File: src/rtl/comp_sweep_driver.sv
// Sweeps a 2-bit comparator through all 16 a/b combinations and logs its
// red/green/blue response per combination into a readable 16-entry table.
module comp_sweep_driver #(
  parameter int TICK_DIV = 8,
  parameter int SETTLE   = 2,
  parameter int CNT_W    = 32
) (
  input  logic       clk,
  input  logic       rst_n,
  input  logic       start,
  input  logic       abort,
  output logic [1:0] a,
  output logic [1:0] b,
  input  logic       red,
  input  logic       green,
  input  logic       blue,
  output logic       busy,
  output logic       done,
  output logic       sample_valid,
  input  logic [3:0] rd_addr,
  output logic [2:0] rd_data
);

  if (TICK_DIV < SETTLE + 2) begin : g_bad_tick_div
    $error("TICK_DIV must be at least SETTLE+2");
  end
  if (SETTLE < 1) begin : g_bad_settle
    $error("SETTLE must be at least 1");
  end

  localparam logic [CNT_W-1:0] SETTLE_CNT = CNT_W'(SETTLE);
  localparam logic [CNT_W-1:0] LAST_CNT   = CNT_W'(TICK_DIV - 1);

  typedef enum logic [1:0] {
    IDLE = 2'd0,
    RUN  = 2'd1,
    DONE = 2'd2
  } state_t;

  state_t           state;
  logic [3:0]       index;
  logic [CNT_W-1:0] step;
  logic [2:0]       log_mem [16];

  always_ff @(posedge clk or negedge rst_n) begin
    if (!rst_n) begin
      state        <= IDLE;
      index        <= 4'd0;
      step         <= '0;
      busy         <= 1'b0;
      done         <= 1'b0;
      sample_valid <= 1'b0;
      for (int i = 0; i < 16; i++) begin
        log_mem[i] <= 3'b000;
      end
    end else begin
      sample_valid <= 1'b0;
      case (state)
        IDLE, DONE: begin
          // start outranks abort here; abort only matters while running
          if (start) begin
            state <= RUN;
            index <= 4'd0;
            step  <= '0;
            busy  <= 1'b1;
            done  <= 1'b0;
          end
        end
        RUN: begin
          if (abort) begin
            state <= IDLE;
            index <= 4'd0;
            step  <= '0;
            busy  <= 1'b0;
            done  <= 1'b0;
          end else begin
            if (step == SETTLE_CNT) begin
              log_mem[index] <= {red, green, blue};
              sample_valid   <= 1'b1;
            end
            if (step == LAST_CNT) begin
              step <= '0;
              // the final combination stays on a/b while DONE
              if (index == 4'hF) begin
                state <= DONE;
                busy  <= 1'b0;
                done  <= 1'b1;
              end else begin
                index <= index + 4'd1;
              end
            end else begin
              step <= step + CNT_W'(1);
            end
          end
        end
        default: begin
          state <= IDLE;
          index <= 4'd0;
          step  <= '0;
          busy  <= 1'b0;
          done  <= 1'b0;
        end
      endcase
    end
  end

  assign a       = index[3:2];
  assign b       = index[1:0];
  assign rd_data = log_mem[rd_addr];

endmodule

File: config.mk
export PLATFORM = asap7
export DESIGN_NAME = comp_sweep_driver
export DESIGN_NICKNAME = d
export VERILOG_FILES = /design/src/rtl/comp_sweep_driver.sv
export SDC_FILE = /design/constraint.sdc
export NUM_CORES = 1
export LEC_CHECK = 0
export BUFFER_PORTS_ARGS = -buffer_cell BUFx2_ASAP7_75t_R
export CAP_MARGIN = 5
export CELL_PAD_IN_SITES_DETAIL_PLACEMENT = 0
export CELL_PAD_IN_SITES_GLOBAL_PLACEMENT = 2
export CORE_UTILIZATION = 39
export CORNER = WC
export CTS_CLUSTER_SIZE = 8
export DETAILED_ROUTE_END_ITERATION = 16
export PLACE_DENSITY_LB_ADDON = 0.1
export RECOVER_POWER = 100
export SLEW_MARGIN = 5
export SYNTH_ARGS = -nofsm -noshare
export SYNTH_HDL_FRONTEND = slang
export SYNTH_SLANG_ARGS = --single-unit
File: constraint.sdc
# times in ps, capacitances in fF
create_clock -name clk -period 415 [get_ports clk]
set_input_delay 62.25 -clock clk [delete_from_list [all_inputs] [get_ports clk]]
set_output_delay 62.25 -clock clk [all_outputs]
set_load 2 [all_outputs]
# [Word level (Yosys, flattened, before mapping)]
# Cells that the tools add are included.
[totals] ff_bits=89 output_inout_bits=10 wordCells=78
[classes] add_sub_neg=2 magnitude_cmp=3 eq_ne=9 mux=33 bitwise_logic=3 reduce_logical=6
[ops] op="$mux 32" count=3
[ops] op="$pmux 32 s2" count=1
[ops] op="$bwmux 48" count=1
[ops] op="$add 32x1->32 const B" count=1
[ops] op="$eq 32x2->1 const B" count=1
[ops] op="$eq 32x3->1 const B" count=1
[ops] op="$mux 4" count=4
[ops] op="$bmux 3 s4" count=1
[ops] op="$demux 3 s4" count=1
[ops] op="$mux 1" count=11
[ops] op="$ge 5x5->1 const B" count=2
[ops] op="$not 4->5" count=2
[ops] op="$mux 3" count=3
[ops] op="$ne 3x3->1 const B" count=3
[ops] op="$reduce_and 3->1" count=3
[ops] op="$mux 2" count=4
[ops] op="$pmux 4 s2" count=1
[ops] op="$lt 5x1->1 const B" count=1
[ops] op="$add 4x1->4 const B" count=1
[ops] op="$eq 4x4->1 const B" count=1
[ops] op="$pmux 1 s2" count=2
[ops] op="$pmux 2 s2" count=1
[ops] op="$eq 2x1->1 const B" count=1
[ops] op="$eq 2x2->1 const B" count=1
[ops] op="5 further kinds" count=5

# [Logic depth before layout (Yosys ltp)]
[logic_depth] ltp_word=6 mapped_depth=9 ltp_nobuf=5

# [Least setup slack after synthesis]
# OpenSTA, ideal clock, no wires.
[synth_path] path_type="reg-to-reg" startpoint="reg step[17]" endpoint="reg step[27]" setup_time_ps=10.6 arrival_ps=457.9 required_ps=404.4 path_slack_ps=-53.5 stages_incl_launch_ff=7 path_buffers=1 path_cell_list="DFFASRHQNx1 -> OR4x2 -> OR4x1 -> OR2x6 -> OR4x1 -> OA211x2 -> BUFx6f"
[synth_between] elab_chain_len=4 word_cells_on_any_way=5 classes_between="add/sub (1); eq/ne (1); mux (3)"
[synth_lines] element="start, declared" line_no="42" text="logic [CNT_W-1:0] step;"
[synth_lines] element="start signal, assigned" line_no="92" text="step <= step + CNT_W'(1);"
[synth_lines] element="$add 32x1->32 / $eq 32x3->1 (equally long branches)" line_no="92, 81"
[synth_lines] element="$mux 32 (*)" line_no="81" text="if (step == LAST_CNT) begin"
[synth_lines] element="$mux 32 (*)" line_no="70" text="if (abort) begin"
[synth_lines] element="$pmux 32 s2 (*)" line_no="58" text="case (state)"
# Every way passes the cells marked *; elsewhere a longest branch is shown, timed or not.
# A chain may end at the register's enable or synchronous reset.

# [Worst setup path in the final report]
[layout_path] startpoint="reg step[6]" endpoint="reg step[27]"
# The elaborated chain is that of the path after synthesis.

==> impl_results.md <==
- Overall global routing resource usage: 8.761%
- Crit start category: register
- Pin count of the biggest net entering global routing: 37
- M2 Use GR: 18.79%
- Synth area leaders: DFFASRHQNx1_ASAP7_75t_R, AND4x1_ASAP7_75t_R, AOI21x1_ASAP7_75t_R
- Leakage: 1266 nW
- Worst hold slack: 34.16 ps
- Hold endpoint: step[0]
- Number of cells after detailed placement: 802
- Violations in the final reports: setup timing
- Global routing M3 resource utilization: 20.03%
- Count of input and output buffers: 20
- Seq/Total Area, Yosys: 43.04%
- Largest area contributor in the netlist: DFFASRHQNx1_ASAP7_75t_R
- GPL Wtd Cong: 0.5487
- Unique cell type count in the Yosys netlist: 36
- Number of buffers between clock root and the deepest sink: 2
- Flop2flop setup slack: -51 ps
- Wire length per cell after detailed routing: 2.071 µm
- Share of power burned in the clock network: 32.1%
- Finished Core Util: 53.01%
- Peak ir drop on the vdd network: 0.001603 V
- Type of the worst setup path: register to register
- Clock transition at the registers of the reported paths: 40 ps
- Reg-to-reg critical path startpoint: step[6]
- Critical Path Sink Type: register
- Worst Hold Path Cells: 4
- # diodes: 0
- Layer with the highest usage after global routing: M3
- Fraction of final layout cells sized beyond drive strength 1: 37.77%
- Worst Tran Pin Value: 247.5 ps
- Maximum fanout count along the critical path: 4
- Die Outline Area: 256.5 µm²
- Io pins: 21
- Initial cell density of the core: 39.79%
- Cell Area, Synth: 76.63 µm²
- Num rows: 51
- M4 track demand over resource: 1.225%
- Max Fclk: 2145 MHz
- Detailed-route DRC error count: 0
- Cts bufs inserted: 9
- Post-Layout Cell Count: 875
- Number of max-capacitance violations reported: 0
- Via density per instance: 6.734
- Top flip-flop cell by instance count after synthesis: DFFASRHQNx1_ASAP7_75t_R
- Number of slew-limit violations in the final report: 0
- Antenna-violating nets left: 0
- Capture point of the worst reg-to-reg path: step[27]
- DR iter-0 viols: 104
- Synthesized instance count: 526
- Height of the die: 16.02 µm
- Required time of the critical path: 502 ps
- Setup Skew: 6.841 ps
- Overall routed net length: 1812 µm
- RSZ-0062 raised after global routing: yes
- First drt pass iteration count: 3
- Outcome: complete, but fails checks
- Post-layout min period: 466.3 ps
- Remaining max-slew budget at the tightest pin: 22.64%
- Dpl ws: -35.17 ps
- Core region area: 192.6 µm²
- Min-delay src: abort
- Share of flip-flops with an asynchronous set or reset: 100.0%
- TritonCTS clock tree: built
- Count of clock tree sinks: 87
- Via count of the first global-routing pass: 5580
- Hold Path Class: input pin to register
- Area share of the largest cell type after synthesis: 43.04%
- Clock network latency to the later pin of the worst-skew pair: 95 ps
- Number of cells traversed by the worst register-to-register path: 7
- PD cells: 3978 nW/µm²
- WP data arrival: 553 ps
- Final WS setup: -51.29 ps
- Die boundary width: 16.02 µm
- Detailed placer's ending HPWL: 1282 µm
- Total Power Consumption: 406.1 µW
- Finish-stage setup viols: 88
- Mean area per synthesized cell: 0.1457 µm²
- Int Pwr: 266.9 µW
- Seq cells post-synth: 87
- Hold violation count in the final report: 0
- Fraction of the cycle the final worst path needs: 112.4%
- Root buffer cell: BUFx4_ASAP7_75t_R
- Fraction of power spent switching nets: 33.95%
- Count of H-tree levels built during CTS: 3
- Net switching power: 137.9 µW
- Area added between synthesis and finish: 33.22%
- Sequential fraction of design power: 38.8%
- Net total in the final layout: 779
- Sum of overflow across all layers after global routing: 0
- Comb pwr share: 29.1%
- Wire length of the first global-routing pass: 2880 µm
- Vias after detailed routing: 5892
- Synth warnings: 1
==> critical path: stages, from the launching register on <==
cell and delay [ps]:
DFFASRHQNx1_ASAP7_75t_R 106, BUFx3_ASAP7_75t_R 39, OR4x2_ASAP7_75t_R 72, BUFx6f_ASAP7_75t_R 32
AO211x2_ASAP7_75t_R 43, OR2x6_ASAP7_75t_R 44, OR4x1_ASAP7_75t_R 62, OA211x2_ASAP7_75t_R 60
==> cells in the mapped netlist, types with 4 or more instances <==
master / n
AO21x1_ASAP7_75t_R: 18
OR2x2_ASAP7_75t_R: 7
BUFx2_ASAP7_75t_R: 26
BUFx6f_ASAP7_75t_R: 8
NOR3x1_ASAP7_75t_R: 5
AND4x1_ASAP7_75t_R: 58
AOI21x1_ASAP7_75t_R: 50
OA21x2_ASAP7_75t_R: 6
OR4x2_ASAP7_75t_R: 4
AND5x1_ASAP7_75t_R: 8
OR3x1_ASAP7_75t_R: 16
AOI211x1_ASAP7_75t_R: 6
NAND3x1_ASAP7_75t_R: 16
AND2x2_ASAP7_75t_R: 17
AND3x1_ASAP7_75t_R: 37
XOR2x2_ASAP7_75t_R: 4
DFFASRHQNx1_ASAP7_75t_R: 87
NAND2x1_ASAP7_75t_R: 32
OA211x2_ASAP7_75t_R: 23
OAI21x1_ASAP7_75t_R: 11
INVx1_ASAP7_75t_R: 42
NOR2x1_ASAP7_75t_R: 10
OR4x1_ASAP7_75t_R: 12
BUFx3_ASAP7_75t_R: 7
==> layout by cell type, fill, tap and decap left out, drive strengths merged <==
master     synthesis  routed
DFFASRHQN         87      87
AND3              37      37
OR4               16      16
OR3               17      17
AO32               1       1
OA21               6       6
NAND2             32      32
AND4              59      59
NOR3               5       5
OAI22              1       1
AND5               8       8
BUF               42     201
INV               43      44
AND2              17      17
AO21              18      18
NOR2              10      10
OR5                3       3
XNOR2              3       3
OA211             23      23
OR2                8       8
AOI211             6       6
XOR2               4       4
OAI21             11      11
AO211              1       2
NAND3             16      16
AOI21             50      50
OA31               1       1
TIEHI              1      87
==> timing repair <==
action                                  4_1_cts  5_1_grt
endpoints found under the setup margin       88       89
setup buffers                                45        5
resized for setup                            63        6
gates cloned                                  9        0
pin swaps                                    63       23
endpoints found under the hold margin        28        0
hold buffers                                  3        0
==> power by group through the flow <==
stage | registers (mW) | logic (mW) | clock network [mW]
2_1_floorplan | 0.162 | 0.0791 | 0
3_3_place_gp | 0.162 | 0.0983 | 0
3_5_place_dp | 0.163 | 0.0989 | 0
4_1_cts | 0.158 | 0.119 | 0.133
5_1_grt | 0.158 | 0.124 | 0.138
6_report | 0.158 | 0.118 | 0.130
==> per-stage QoR <==
step           cell area (µm²)  TNS, ps
3_5_place_dp             92.54    -1647
5_1_grt                  102.1    -3433
3_3_place_gp             92.54    -1567
2_1_floorplan            83.19    -2299
4_1_cts                  102.2    -2500
6_report                 102.1    -2649
==> cells by family after synthesis <==
group                  Yosys count  share of synthesized area [%]
AND/OR/NAND/NOR                228                          30.10
AO/OA/AOI/OAI                  118                          17.94
flip-flops                      87                          43.04
buffers and inverters           85                          7.401
XOR/XNOR                         7                          1.465
other                            1                        0.05708
==> worst max-delay path by stage <==
stage	startpoint	to	slack (ps)	cells after the start
after floorplan	step[14]	step[27]	-52	7
after global placement	step[14]	index[3]	-35	7
after detailed placement	step[14]	index[3]	-35	7
after CTS	log_mem[8]	rd_data[2]	-55	6
after global routing	log_mem[0]	rd_data[0]	-68	6
final	step[6]	step[27]	-51	7
==> final cells by class <==
type,instances,area [µm²]
fillers,1031,90.50
inverters,43,1.895
repair buffers,186,17.90
multi-input cells,354,40.61
flip-flops and latches,87,32.98
clock buffers,15,1.852
clock inverters,1,0.07290
well taps,102,2.974
tie cells,87,3.805
==> flip-flops by register name (all words and copies together) (netlist names) <==
| signal | cells |
|---|---|
| log_mem | 48 |
| step | 32 |
| index | 4 |
| state | 2 |
| sample_valid | 1 |
==> per-layer routing <==
metal / vias to the layer above / routed length (µm) / share of wire (%)
M7: - / 0 / 0
M6: 0 / 0 / 0
M5: 0 / 30 / 1.7
M4: 24 / 85 / 4.7
M3: 222 / 1010 / 56
M2: 3355 / 684 / 38
M1: 2291 / - / -
Power figures use the tool's default switching activity.
